==> src/rtl/button_conditioner.sv <==
// button_conditioner: synchronises, debounces and edge-detects active-low push buttons,
// emitting a clean level plus one-cycle press, release and long-press pulses per channel.
module button_conditioner #(
    parameter int N_BTN        = 4,
    parameter int DEBOUNCE_CYC = 270_000,
    parameter int LONG_CYC     = 27_000_000,
    parameter int CNT_W        = 32
) (
    input  logic             clk,
    input  logic             rst,
    input  logic [N_BTN-1:0] btn_raw,
    output logic [N_BTN-1:0] btn_clean,
    output logic [N_BTN-1:0] press_pulse,
    output logic [N_BTN-1:0] release_pulse,
    output logic [N_BTN-1:0] long_pulse,
    output logic [N_BTN-1:0] long_held
);
    localparam logic [1:0] REL = 2'd0;
    localparam logic [1:0] PRS = 2'd1;
    localparam logic [1:0] LNG = 2'd2;
    localparam logic [CNT_W-1:0] DB_MAX   = CNT_W'(DEBOUNCE_CYC - 1);
    localparam logic [CNT_W-1:0] LONG_MAX = CNT_W'(LONG_CYC - 1);

    logic [N_BTN-1:0] sync1_q, sync1_d, sync2_q, sync2_d;
    logic [N_BTN-1:0] clean_q, clean_d;
    logic [N_BTN-1:0] press_q, press_d, rel_q, rel_d, long_q, long_d, held_q, held_d;
    logic [N_BTN-1:0] diff, acc;
    logic [1:0]       state_q [N_BTN];
    logic [1:0]       state_d [N_BTN];
    logic [CNT_W-1:0] db_cnt_q [N_BTN];
    logic [CNT_W-1:0] db_cnt_d [N_BTN];
    logic [CNT_W-1:0] hold_cnt_q [N_BTN];
    logic [CNT_W-1:0] hold_cnt_d [N_BTN];

    assign diff = sync2_q ^ clean_q;

    always_comb begin
        sync1_d    = btn_raw;
        sync2_d    = sync1_q;
        clean_d    = clean_q;
        press_d    = '0;
        rel_d      = '0;
        long_d     = '0;
        held_d     = held_q;
        acc        = '0;
        state_d    = state_q;
        db_cnt_d   = db_cnt_q;
        hold_cnt_d = hold_cnt_q;
        for (int i = 0; i < N_BTN; i++) begin
            acc[i]      = diff[i] && (db_cnt_q[i] == DB_MAX);
            db_cnt_d[i] = (diff[i] && !acc[i]) ? db_cnt_q[i] + CNT_W'(1) : '0;
            clean_d[i]  = acc[i] ? sync2_q[i] : clean_q[i];
            press_d[i]  = acc[i] && !sync2_q[i];
            rel_d[i]    = acc[i] && sync2_q[i];
            // A release outranks reaching the long-press threshold on the same edge.
            if (press_d[i]) begin
                state_d[i]    = PRS;
                hold_cnt_d[i] = '0;
            end else if (rel_d[i]) begin
                state_d[i] = REL;
                held_d[i]  = 1'b0;
            end else if (state_q[i] == PRS) begin
                if (hold_cnt_q[i] == LONG_MAX) begin
                    state_d[i] = LNG;
                    long_d[i]  = 1'b1;
                    held_d[i]  = 1'b1;
                end else begin
                    hold_cnt_d[i] = hold_cnt_q[i] + CNT_W'(1);
                end
            end
        end
    end

    always_ff @(posedge clk) begin
        if (!rst) begin
            sync1_q    <= '1;
            sync2_q    <= '1;
            clean_q    <= '1;
            press_q    <= '0;
            rel_q      <= '0;
            long_q     <= '0;
            held_q     <= '0;
            state_q    <= '{default: REL};
            db_cnt_q   <= '{default: '0};
            hold_cnt_q <= '{default: '0};
        end else begin
            sync1_q    <= sync1_d;
            sync2_q    <= sync2_d;
            clean_q    <= clean_d;
            press_q    <= press_d;
            rel_q      <= rel_d;
            long_q     <= long_d;
            held_q     <= held_d;
            state_q    <= state_d;
            db_cnt_q   <= db_cnt_d;
            hold_cnt_q <= hold_cnt_d;
        end
    end

    assign btn_clean     = clean_q;
    assign press_pulse   = press_q;
    assign release_pulse = rel_q;
    assign long_pulse    = long_q;
    assign long_held     = held_q;
endmodule
==> config.mk <==
export PLATFORM = ihp-sg13g2
export DESIGN_NAME = button_conditioner
export DESIGN_NICKNAME = d
export VERILOG_FILES = /design/src/rtl/button_conditioner.sv
export SDC_FILE = /design/constraint.sdc
export NUM_CORES = 1
export LEC_CHECK = 0
export BUFFER_PORTS_ARGS = -buffer_cell sg13g2_buf_1
export CORE_MARGIN = 20
export CORE_UTILIZATION = 26
export CTS_BUF_LIST = sg13g2_buf_4 sg13g2_buf_8
export CTS_CLUSTER_DIAMETER = 40
export CTS_CLUSTER_SIZE = 7
export DETAILED_ROUTE_END_ITERATION = 6
export PLACE_DENSITY_LB_ADDON = 0.1
export SYNTH_ARGS = -nofsm -noshare
export SYNTH_HDL_FRONTEND = slang
export SYNTH_SLANG_ARGS = --single-unit
==> constraint.sdc <==
create_clock -name clk -period 1.9 [get_ports clk]
set_input_delay 0.095 -clock clk [delete_from_list [all_inputs] [get_ports clk]]
set_output_delay 0.095 -clock clk [all_outputs]
set_load 0.02 [all_outputs]
==> impl_metrics.sql, run 1 <==
INSERT INTO impl_metrics (metric_group, metric, value, unit) VALUES
('worst_setup_path', 'cp-end-kind', 'flip-flop', ''),
('worst_setup_path', 'critPathArrivalTime', '1.98', 'ns'),
('logic_synthesis', 'netlist_top_cells_area', 'sg13g2_dfrbpq_1 50%, sg13g2_nor2_1 6.3%, sg13g2_xnor2_1 4.8%', ''),
('global_routing', 'grt_start_max_net_pins', '17', ''),
('routing', 'wl_metal2', '25600', 'µm'),
('logic_synthesis', 'ys.warnings.count', '1', ''),
('sta', 'finalClockSkew', '0.0125', 'ns'),
('logic_synthesis', 'sequential_area_share_after_synthesis', '50.3', '%'),
('routing', 'dr.pass1.iters', '6', ''),
('sta', 'timing_max_transition_violations_final', '0', ''),
('worst_setup_path', 'cell_type_group_with_the_largest_total_delay_on_the_critical_path', 'simple AND/OR/NAND/NOR gates', ''),
('clock_tree', 'worstSkewPairLatency', '0.38', 'ns'),
('clock_tree', 'cts_root_buffer', 'sg13g2_buf_8', ''),
('clock_tree', 'tritoncts.num_buffers', '113', ''),
('placed_design', 'place_congestion', '0.461', ''),
('logic_synthesis', 'synthesized_area_per_cell', '16.9', 'µm²'),
('sta', 'tightest_slew', '0.427', 'ns'),
('status', 'violations', 'fanout limit', ''),
('global_routing', 'grt_first_pass_wirelength', '77900', 'µm'),
('worst_setup_path', 'cp_max_fo', '8', ''),
('clock_tree', 'clk_pin_slew_worst_paths', '0.03', 'ns'),
('worst_setup_path', 'ff2ff_setup_slack', '0.17', 'ns'),
('logic_synthesis', 'synth.lib_cells_used.distinct', '34', ''),
('sta', 'max_freq', '579', 'MHz'),
('worst_setup_path', 'crit_path_cell_trace', 'nand4_1, or4_1, nor4_2, buf_8, buf_1, nor4_1, xnor2_1, nor2_1', ''),
('routing', 'routedWlPerCell', '22.0', 'µm'),
('routing', 'viasPerCell', '5.47', ''),
('sta', 'fanout_violations', '1', ''),
('worst_setup_path', 'criticalPathCategory', 'reg2reg', ''),
('clock_tree', 'tritoncts', 'done', ''),
('floorplan', 'die_width', '371', 'µm'),
('floorplan', 'initial_utilization', '26.5', '%'),
('floorplan', 'floorplan.die_area', '138000', 'µm²'),
('logic_synthesis', 'netlist_instances', '1688', ''),
('status', 'run_status', 'finished, violations left', ''),
('worst_setup_path', 'worst_path_max_delay_cell', 'sg13g2_or4_1', ''),
('routing', 'metal4_wirelength', '140', 'µm'),
('worst_setup_path', 'timing.critical_path.from_type', 'flip-flop', ''),
('pwr', 'power', '0.0158', 'W'),
('finish', 'syn2layout_area_growth', '18.5', '%'),
('placed_design', 'dp.final_hpwl', '34900', 'µm'),
('floorplan', 'fp.coreArea', '108000', 'µm²'),
('logic_synthesis', 'synthFlopType', 'sg13g2_dfrbpq_1', ''),
('pwr', 'power.ir.vdd_worst', '0.0136', 'V'),
('hold_path', 'min_path_type', 'in2reg', ''),
('global_routing', 'grt_overflow', '0', ''),
('worst_setup_path', 'worst-path-buf-inv', '2', ''),
('routing', 'drc', '0', ''),
('hold_path', 'worstHoldStart', 'rst', ''),
('pwr', 'power_per_cell_area', '468', 'nW/µm²'),
('floorplan', 'floorplan.die.height', '371', 'µm'),
('hold_path', 'number_of_cells_traversed_by_the_worst_hold_path', '3', ''),
('routing', 'detailroute.via_count', '11900', ''),
('sta', 'min_period_over_period', '91.0', '%'),
('pwr', 'static-leakage-power', '4720', 'nW'),
('sta', 'hold_viol', '0', ''),
('finish', 'drive_above_1_share', '8.97', '%'),
('global_routing', 'first_global_vias', '12600', ''),
('global_routing', 'initial_antenna_violation_count', '0', ''),
('sta', 'maxSlewHeadroom', '83.0', '%'),
('logic_synthesis', 'synth_largest_type_area_fraction', '50.3', '%'),
('logic_synthesis', 'synth_area_leader_cell', 'sg13g2_dfrbpq_1', ''),
('routing', 'first_iter_violations', '408', ''),
('logic_synthesis', 'post_synth_instance_area', '28500', 'µm²'),
('routing', 'antenna_violating_nets_post_route', '0', ''),
('clock_tree', 'tritoncts_num_sinks', '292', ''),
('placed_design', 'port_buffers', '25', ''),
('global_routing', 'grt_use_total', '4.69', '%'),
('sta', 'setup-violations-final', '0', ''),
('flow_run', 'max_cap_viol_count', '0', ''),
('routing', 'finalWirelength', '47700', 'µm');
==> state kept, by name, indices dropped and copies added (netlist names) <==
name           cells
db_cnt_q         128
hold_cnt_q       128
state_q            8
btn_clean          4
long_held          4
long_pulse         4
press_pulse        4
release_pulse      4
sync1_q            4
sync2_q            4
==> through the flow <==
step	cells	setup slack, ns	util [%]	area [µm²]	hold slack (ns)
3_5_place_dp	1990	0.162	28.2	30400	0.255
2_1_floorplan	1979	0.397	-	30600	0.192
3_3_place_gp	1990	0.202	28.2	30400	0.252
6_report	2174	0.172	31.4	33700	0.163
5_1_grt	2174	0.0104	31.4	33700	0.153
4_1_cts	2174	0.150	31.4	33700	0.152
==> tightest hold or removal path, stage by stage <==
cell	delay (ns)
sg13g2_buf_1	0.15
sg13g2_nand3_1	0.19
sg13g2_nor2_1	0.07
==> power by group <==
group          switching, W  internal (W)
registers        0.00000439       0.00831
clock network       0.00238       0.00491
logic              0.000138     0.0000346
==> metal layers <==
| layer | up-vias | global-route usage (%) | part of all wire, % |
|---|---|---|---|
| Metal1 | 6671 | - | - |
| Metal2 | 5173 | 10.9 | 54 |
| Metal3 | 46 | 8.16 | 46 |
| Metal4 | 0 | 0 | 0.29 |
| Metal5 | - | 0 | 0 |
==> cells in the final DEF (no fill, tap or decap), types with 45 or more instances in the layout <==
master / netlist / final
sg13g2_buf_8: 9 / 128
sg13g2_inv_1: 62 / 88
sg13g2_nand2_1: 104 / 104
sg13g2_nand3_1: 108 / 108
sg13g2_a21oi_1: 65 / 65
sg13g2_o21ai_1: 45 / 45
sg13g2_buf_1: 53 / 115
sg13g2_dfrbpq_1: 292 / 292
sg13g2_nand4_1: 92 / 92
sg13g2_nor2_1: 247 / 247
sg13g2_xnor2_1: 95 / 95
sg13g2_tiehi: 1 / 292
sg13g2_nor4_1: 65 / 65
sg13g2_and2_1: 50 / 50
sg13g2_xor2_1: 83 / 83
==> final cells by class <==
cell class / instances / area, µm²
clock inverter: 55 / 356
fill: 7195 / 73800
tie: 292 / 2120
clock buffer: 125 / 2950
sequential: 292 / 14300
timing repair buffer: 138 / 1130
multi-input combinational: 1210 / 12500
inverter: 62 / 337
==> worst max path at each step <==
stage	start	end	depth (start not counted)
6_report	db_cnt_q[0]$_SDFF_PN0_	hold_cnt_q[24]$_SDFFE_PP0P_	8
3_5_place_dp	db_cnt_q[0]$_SDFF_PN0_	hold_cnt_q[24]$_SDFFE_PP0P_	8
5_1_grt	db_cnt_q[45]$_SDFF_PN0_	db_cnt_q[34]$_SDFF_PN0_	9
4_1_cts	db_cnt_q[0]$_SDFF_PN0_	hold_cnt_q[24]$_SDFFE_PP0P_	8
3_3_place_gp	db_cnt_q[33]$_SDFF_PN0_	db_cnt_q[40]$_SDFF_PN0_	8
2_1_floorplan	db_cnt_q[9]$_SDFF_PN0_	hold_cnt_q[20]$_SDFFE_PP0P_	9
==> timing repair <==
action	in CTS	in global routing
endpoints found under the hold margin	4	0
resized for setup	0	1
setup buffers	0	0
endpoints found under the setup margin	0	1
hold buffers	4	0
==> cells by family after synthesis <==
kind of cell	synth area share (%)
AO/OA/AOI/OAI	4.47
other	0.0255
buffers and inverters	5.69
AND/OR/NAND/NOR	29.1
multiplexers	1.40
XOR/XNOR	9.08
flip-flops	50.3
No activity file was read; power rests on OpenSTA's default activity.
==> run 2, diff against run 1 <==
--- a/config.mk
+++ b/config.mk
@@ -12,7 +12,7 @@
 export CTS_CLUSTER_DIAMETER = 40
 export CTS_CLUSTER_SIZE = 7
 export DETAILED_ROUTE_END_ITERATION = 6
-export PLACE_DENSITY_LB_ADDON = 0.1
+export HOLD_SLACK_MARGIN = 0.15
 export SYNTH_ARGS = -nofsm -noshare
 export SYNTH_HDL_FRONTEND = slang
 export SYNTH_SLANG_ARGS = --single-unit
==> run 2 against run 1 <==
Largest cell class unchanged; non-clock buffer count fell by 9; count of clock-buffer cells in the layout fell by 16; the run still ends with fanout limit unresolved; critical path type unchanged; critical path depth did not move.
==> impl_metrics.sql, run 2 (synthesis results as in run 1) <==
INSERT INTO impl_metrics (metric_group, metric, value, unit) VALUES
('finish', 'layout_top_registers', 'db_cnt_q: 128 flops, hold_cnt_q: 128 flops, state_q: 8 flops', ''),
('clock_tree', 'cts_resized', '0', ''),
('routing', 'finalWirelength', '44100', 'µm'),
('sta', 'fanout_violations', '1', ''),
('clock_tree', 'tritoncts', 'done', ''),
('floorplan', 'taps', '0', ''),
('status', 'run_status', 'finished, violations left', ''),
('sta', 'fin_crit_period', '1.74', 'ns'),
('routing', 'antenna_violating_nets_post_route', '0', ''),
('worst_setup_path', 'critPathArrivalTime', '1.96', 'ns'),
('finish', 'drive_above_1_share', '7.63', '%'),
('status', 'violations', 'fanout limit', ''),
('sta', 'final.setup.worst_slack', '0.155', 'ns'),
('clock_tree', 'cts_htree_levels', '4', ''),
('pwr', 'power', '0.0149', 'W'),
('floorplan', 'floorplan.die.height', '371', 'µm'),
('placed_design', 'place_worst_setup_slack', '0.161', 'ns'),
('worst_setup_path', 'timing.critical_path.from_type', 'flip-flop', ''),
('global_routing', 'initial_antenna_violation_count', '0', ''),
('worst_setup_path', 'cp-end-kind', 'flip-flop', ''),
('pwr', 'power.ir.vdd_worst', '0.00991', 'V'),
('clock_tree', 'worstSkewPairLatency', '0.35', 'ns'),
('placed_design', 'port_buffers', '25', ''),
('routing', 'detailroute.via_count', '12000', ''),
('clock_tree', 'tritoncts_num_sinks', '292', ''),
('routing', 'wl_metal2', '24800', 'µm'),
('global_routing', 'grt_start_max_net_pins', '17', ''),
('routing', 'first_iter_violations', '545', ''),
('floorplan', 'rows', '86', ''),
('finish', 'num-nets-final', '2078', ''),
('clock_tree', 'cts_root_buffer', 'sg13g2_buf_8', ''),
('routing', 'metal3WireLength', '18400', 'µm'),
('sta', 'timing_max_transition_violations_final', '0', ''),
('worst_setup_path', 'cp_max_fo', '8', ''),
('pwr', 'power_per_cell_area', '449', 'nW/µm²'),
('global_routing', 'grt_use_total', '4.22', '%'),
('placed_design', 'dp.final_hpwl', '33000', 'µm'),
('sta', 'max_freq', '573', 'MHz'),
('sta', 'maxSlewHeadroom', '83.8', '%'),
('floorplan', 'ios', '26', ''),
('floorplan', 'initial_utilization', '26.5', '%'),
('finish', 'syn2layout_area_growth', '16.5', '%'),
('worst_setup_path', 'critical_path_required_time', '2.11', 'ns'),
('worst_setup_path', 'criticalPathCategory', 'reg2reg', ''),
('clock_tree', 'tritoncts.num_buffers', '85', ''),
('routing', 'dr.pass1.iters', '5', ''),
('flow_run', 'max_cap_viol_count', '0', ''),
('global_routing', 'grt_overflow', '0', ''),
('sta', 'fin_tns_setup', '0', 'ns'),
('finish', 'final_cell_mix', '292 x sg13g2_dfrbpq_1, 292 x sg13g2_tiehi, 247 x sg13g2_nor2_1', ''),
('sta', 'grt_setup_unrepaired', 'false', ''),
('floorplan', 'die_width', '371', 'µm'),
('sta', 'hold_viol', '0', ''),
('sta', 'min_period_over_period', '91.8', '%'),
('sta', 'setup-violations-final', '0', ''),
('routing', 'drc', '0', ''),
('finish', 'n_antenna_cell', '0', ''),
('global_routing', 'grt_first_pass_wirelength', '73000', 'µm'),
('routing', 'viasPerCell', '5.64', ''),
('placed_design', 'place_congestion', '0.464', ''),
('floorplan', 'fp.coreArea', '108000', 'µm²'),
('hold_path', 'min_path_type', 'in2reg', ''),
('clock_tree', 'clk_pin_slew_worst_paths', '0.03', 'ns'),
('sta', 'tightest_slew', '0.406', 'ns'),
('pwr', 'static-leakage-power', '4780', 'nW'),
('global_routing', 'first_global_vias', '12100', ''),
('finish', 'nFillCells', '7049', ''),
('sta', 'finalClockSkew', '0.0132', 'ns'),
('clock_tree', 'ctsLongestPathBuffers', '3', ''),
('routing', 'metal4_wirelength', '846', 'µm'),
('floorplan', 'floorplan.die_area', '138000', 'µm²'),
('finish', 'share_of_the_core_filled_with_cells', '30.8', '%'),
('routing', 'routedWlPerCell', '20.8', 'µm');
## run 2: critical path, stage by stage (launching register included)
cell and delay (ns):
sg13g2_dfrbpq_1 0.22, sg13g2_nand4_1 0.22, sg13g2_or4_1 0.31, sg13g2_nor4_2 0.24, sg13g2_buf_4 0.19, sg13g2_buf_1 0.17
sg13g2_nor4_1 0.09, sg13g2_xnor2_1 0.11, sg13g2_nor2_1 0.06
## run 2: cell type report
class / count / area, µm² / share of cell area, %
Sequential cell: 292 / 14300 / 43.1
Clock buffer: 109 / 2570 / 7.75
Timing Repair Buffer: 129 / 1070 / 3.21
Inverter: 62 / 337 / 1.02
Multi-Input combinational cell: 1210 / 12500 / 37.8
Tie cell: 292 / 2120 / 6.39
Clock inverter: 30 / 229 / 0.689
## run 2: worst paths after layout
check / start / to / slack, ns / depth (start not counted)
max: db_cnt_q[1]$_SDFF_PN0_ / hold_cnt_q[29]$_SDFFE_PP0P_ / 0.16 / 8
min: btn_raw[2] / sync1_q[2]$_SDFF_PN1_ / 0.27 / 3
max reg2reg: db_cnt_q[1]$_SDFF_PN0_ / hold_cnt_q[29]$_SDFFE_PP0P_ / 0.16 / 8
min reg2reg: sync1_q[2]$_SDFF_PN1_ / sync2_q[2]$_SDFF_PN1_ / 0.28 / 1
## run 2: stage by stage
step | instance area [µm²] | hold slack [ns] | std cells
global route | 33200 | 0.249 | 2124
finish | 33200 | 0.271 | 2124
detailed placement | 30200 | 0.254 | 1975
global placement | 30200 | 0.256 | 1975
CTS | 33100 | 0.239 | 2119
floorplan | 30600 | 0.192 | 1979
## run 2: layer usage
metal,global-route usage (%),up-vias,share of wire (%)
Metal5,0,-,0.091
Metal4,0.0123,6,1.9
Metal3,6.44,201,42
Metal2,10.9,5205,56
Metal1,-,6566,-
## run 2: repair_timing
action / CTS / global route
endpoints found under the hold margin: 7 / 0
setup buffers: 0 / 5
hold buffers: 5 / 0
setup endpoints to repair: 0 / 24
## run 2: where the power goes
part / switching (W) / internal (W)
combinational: 0.000137 / 0.0000370
clock: 0.00213 / 0.00427
sequential: 0.00000497 / 0.00831
total: 0.00227 / 0.0126
==> run 3, diff against run 2 <==
--- a/config.mk
+++ b/config.mk
@@ -6,6 +6,8 @@
 export NUM_CORES = 1
 export LEC_CHECK = 0
 export BUFFER_PORTS_ARGS = -buffer_cell sg13g2_buf_1
+export CELL_PAD_IN_SITES_DETAIL_PLACEMENT = 1
+export CELL_PAD_IN_SITES_GLOBAL_PLACEMENT = 2
 export CORE_MARGIN = 20
 export CORE_UTILIZATION = 26
 export CTS_BUF_LIST = sg13g2_buf_4 sg13g2_buf_8
@@ -13,6 +15,7 @@
 export CTS_CLUSTER_SIZE = 7
 export DETAILED_ROUTE_END_ITERATION = 6
 export HOLD_SLACK_MARGIN = 0.15
+export PLACE_DENSITY_LB_ADDON = 0.1
 export SYNTH_ARGS = -nofsm -noshare
 export SYNTH_HDL_FRONTEND = slang
 export SYNTH_SLANG_ARGS = --single-unit
==> run 3 against run 2 <==
The flow still finishes with violations (fanout limit); maximum frequency rose by 3.4%; worst setup slack improved by 0.058 ns; global-route usage rose by 0.91 points; worst hold slack got worse by 0.077 ns; sequential share of layout area fell by 0.98 points; clock power rose by 15%; count of clock-buffer cells in the layout rose by 17; clock skew fell by 0.0011 ns; critical path type unchanged; critical endpoint is now db_cnt_q[89]$_SDFF_PN0_; largest cell class unchanged; highest routed layer is now Metal4.
==> impl_metrics.sql, run 3 (synthesis results as in run 1) <==
INSERT INTO impl_metrics (metric_group, metric, value, unit) VALUES
('status', 'run_status', 'finished, violations left', ''),
('status', 'violations', 'fanout limit', ''),
('routing', 'wl_metal2', '28600', 'µm'),
('global_routing', 'initial_antenna_violation_count', '0', ''),
('sta', 'holdWs', '0.194', 'ns'),
('global_routing', 'grt_start_max_net_pins', '17', ''),
('worst_setup_path', 'ff2ff_setup_slack', '0.21', 'ns'),
('sta', 'fin_crit_period', '1.69', 'ns'),
('floorplan', 'rows', '86', ''),
('placed_design', 'dp.final_hpwl', '38500', 'µm'),
('placed_design', 'place_congestion', '0.459', ''),
('routing', 'drc', '0', ''),
('worst_setup_path', 'cp_max_fo', '8', ''),
('finish', 'postLayoutCellArea', '33900', 'µm²'),
('sta', 'fanout_violations', '1', ''),
('sta', 'timing_max_transition_violations_final', '0', ''),
('routing', 'finalWirelength', '52100', 'µm'),
('clock_tree', 'tritoncts.num_buffers', '112', ''),
('finish', 'num-nets-final', '2133', ''),
('floorplan', 'taps', '0', ''),
('routing', 'viasPerCell', '5.47', ''),
('routing', 'metal3WireLength', '23500', 'µm'),
('worst_setup_path', 'cp-end-kind', 'flip-flop', ''),
('pwr', 'clkPwrFrac', '46.4', '%'),
('clock_tree', 'tritoncts_num_sinks', '292', ''),
('sta', 'fin_tns_setup', '0', 'ns'),
('clock_tree', 'cts_htree_levels', '4', ''),
('floorplan', 'floorplan.die_area', '138000', 'µm²'),
('finish', 'n_antenna_cell', '0', ''),
('floorplan', 'die_width', '371', 'µm'),
('global_routing', 'grt_first_pass_wirelength', '84900', 'µm'),
('sta', 'grt_setup_unrepaired', 'false', ''),
('pwr', 'cell_internal_pwr', '0.0133', 'W'),
('sta', 'setup-violations-final', '0', ''),
('flow_run', 'max_cap_viol_count', '0', ''),
('global_routing', 'first_global_vias', '13200', ''),
('worst_setup_path', 'cell_type_group_with_the_largest_total_delay_on_the_critical_path', 'simple AND/OR/NAND/NOR gates', ''),
('clock_tree', 'cts_root_buffer', 'sg13g2_buf_8', ''),
('sta', 'tightest_slew', '0.456', 'ns'),
('worst_setup_path', 'criticalPathCategory', 'reg2reg', ''),
('worst_setup_path', 'crit_path_cell_trace', 'and4_1, nand4_1, nor4_2, buf_1, nand4_1, xor2_1, nor2_1', ''),
('routing', 'routedWlPerCell', '23.8', 'µm'),
('finish', 'layout_top_registers', 'db_cnt_q: 128 flops, hold_cnt_q: 128 flops, state_q: 8 flops', ''),
('hold_path', 'min_path_type', 'in2reg', ''),
('clock_tree', 'tritoncts', 'done', ''),
('routing', 'metal4_wirelength', '54', 'µm'),
('sta', 'final.setup.worst_slack', '0.213', 'ns'),
('worst_setup_path', 'timing.critical_path.from_type', 'flip-flop', ''),
('sta', 'min_period_over_period', '88.8', '%'),
('pwr', 'p_seq_share', '52.5', '%'),
('global_routing', 'grt_overflow', '0', ''),
('finish', 'area.sequential', '14300', 'µm²'),
('routing', 'detailroute.via_count', '12000', ''),
('sta', 'hold_viol', '0', ''),
('placed_design', 'place_worst_setup_slack', '0.0551', 'ns'),
('floorplan', 'fp.coreArea', '108000', 'µm²'),
('sta', 'finalClockSkew', '0.0122', 'ns'),
('clock_tree', 'worstSkewPairLatency', '0.38', 'ns'),
('placed_design', 'place_inst', '2001', ''),
('worst_setup_path', 'critical_path_required_time', '2.14', 'ns'),
('floorplan', 'initial_utilization', '26.5', '%'),
('pwr', 'static-leakage-power', '4560', 'nW'),
('floorplan', 'ios', '26', ''),
('placed_design', 'port_buffers', '25', ''),
('worst_setup_path', 'slowest_delay', '0.28', 'ns'),
('sta', 'max_freq', '593', 'MHz'),
('finish', 'instances_no_fill', '2194', ''),
('sta', 'maxSlewHeadroom', '81.8', '%'),
('pwr', 'power_frac_comb', '1.1', '%'),
('worst_setup_path', 'critical_path.most_common_cell', 'sg13g2_nand4_1', ''),
('clock_tree', 'clk_pin_slew_worst_paths', '0.03', 'ns'),
('finish', 'drive_above_1_share', '9.07', '%'),
('finish', 'nFillCells', '7683', ''),
('finish', 'syn2layout_area_growth', '19.2', '%'),
('routing', 'first_iter_violations', '333', ''),
('worst_setup_path', 'worst_path_max_delay_cell', 'sg13g2_and4_1', ''),
('pwr', 'power_per_cell_area', '467', 'nW/µm²'),
('placed_design', 'placement.cell_area', '30400', 'µm²'),
('worst_setup_path', 'worst-path-buf-inv', '1', ''),
('routing', 'dr.pass1.iters', '4', ''),
('routing', 'antenna_violating_nets_post_route', '0', ''),
('global_routing', 'grt_use_total', '5.13', '%'),
('worst_setup_path', 'critPathArrivalTime', '1.93', 'ns'),
('pwr', 'power.switching', '0.00254', 'W'),
('finish', 'final_cell_mix', '292 x sg13g2_dfrbpq_1, 292 x sg13g2_tiehi, 247 x sg13g2_nor2_1', ''),
('floorplan', 'floorplan.die.height', '371', 'µm'),
('clock_tree', 'ctsLongestPathBuffers', '3', ''),
('finish', 'multiInputGateArea', '12500', 'µm²'),
('pwr', 'power.ir.vdd_worst', '0.0101', 'V'),
('pwr', 'sw_frac_of_total', '16.0', '%');
run 3: changes by cell type in the layout (fill, tap and decap cells not counted), sizes merged:
cell and delta:
buf +46, inv +25, dlygate4sd3 -1
run 3: metrics by stage:
| stage | utilization (%) | power (W) |
|---|---|---|
| after CTS | 31.5 | 0.0160 |
| final | 31.6 | 0.0158 |
| after global placement | 28.3 | 0.00855 |
| after global routing | 31.6 | 0.0164 |
| after floorplan | - | 0.00852 |
| after detailed placement | 28.3 | 0.00855 |
run 3: final cells by class:
class | count | area share (%)
clock inverter | 55 | 1.04
tie | 292 | 6.24
inverter | 62 | 0.994
sequential | 292 | 42.2
timing repair buffer | 157 | 3.87
multi-input combinational | 1210 | 36.9
clock buffer | 126 | 8.76
run 3: worst paths after layout:
| check | startpoint | to | cells past startpoint |
|---|---|---|---|
| worst min register to register | sync1_q[3]$_SDFF_PN1_ | sync2_q[3]$_SDFF_PN1_ | 1 |
| worst max register to register | db_cnt_q[64]$_SDFF_PN0_ | db_cnt_q[89]$_SDFF_PN0_ | 7 |
| worst min-delay path | rst | long_held[0]$_SDFFE_PN0P_ | 3 |
| worst max-delay path | db_cnt_q[64]$_SDFF_PN0_ | db_cnt_q[89]$_SDFF_PN0_ | 7 |
run 3: power by group through the flow:
stage / logic (W) / registers [W] / clock network, W
3_5_place_dp: 0.000168 / 0.00838 / 0
2_1_floorplan: 0.000136 / 0.00838 / 0
4_1_cts: 0.000174 / 0.00832 / 0.00752
6_report: 0.000175 / 0.00832 / 0.00734
3_3_place_gp: 0.000168 / 0.00838 / 0
5_1_grt: 0.000210 / 0.00831 / 0.00789
run 3: what timing repair did:
item                                    CTS  global route
resized for setup                         0             0
endpoints found under the hold margin     4             0
setup buffers                             0             8
endpoints found under the setup margin    0            58
hold buffers                              4             0
run 3: worst register-to-register path: stages (launching register included):
cell and delay [ns]:
sg13g2_dfrbpq_1 0.24, sg13g2_and4_1 0.28, sg13g2_nand4_1 0.25, sg13g2_nor4_2 0.20, sg13g2_buf_1 0.21, sg13g2_nand4_1 0.17, sg13g2_xor2_1 0.13, sg13g2_nor2_1 0.06
run 3: layer usage:
| metal | global-route usage [%] | part of all wire, % |
|---|---|---|
| Metal5 | 0 | 0 |
| Metal4 | 0 | 0.10 |
| Metal2 | 12.4 | 55 |
| Metal3 | 8.53 | 45 |
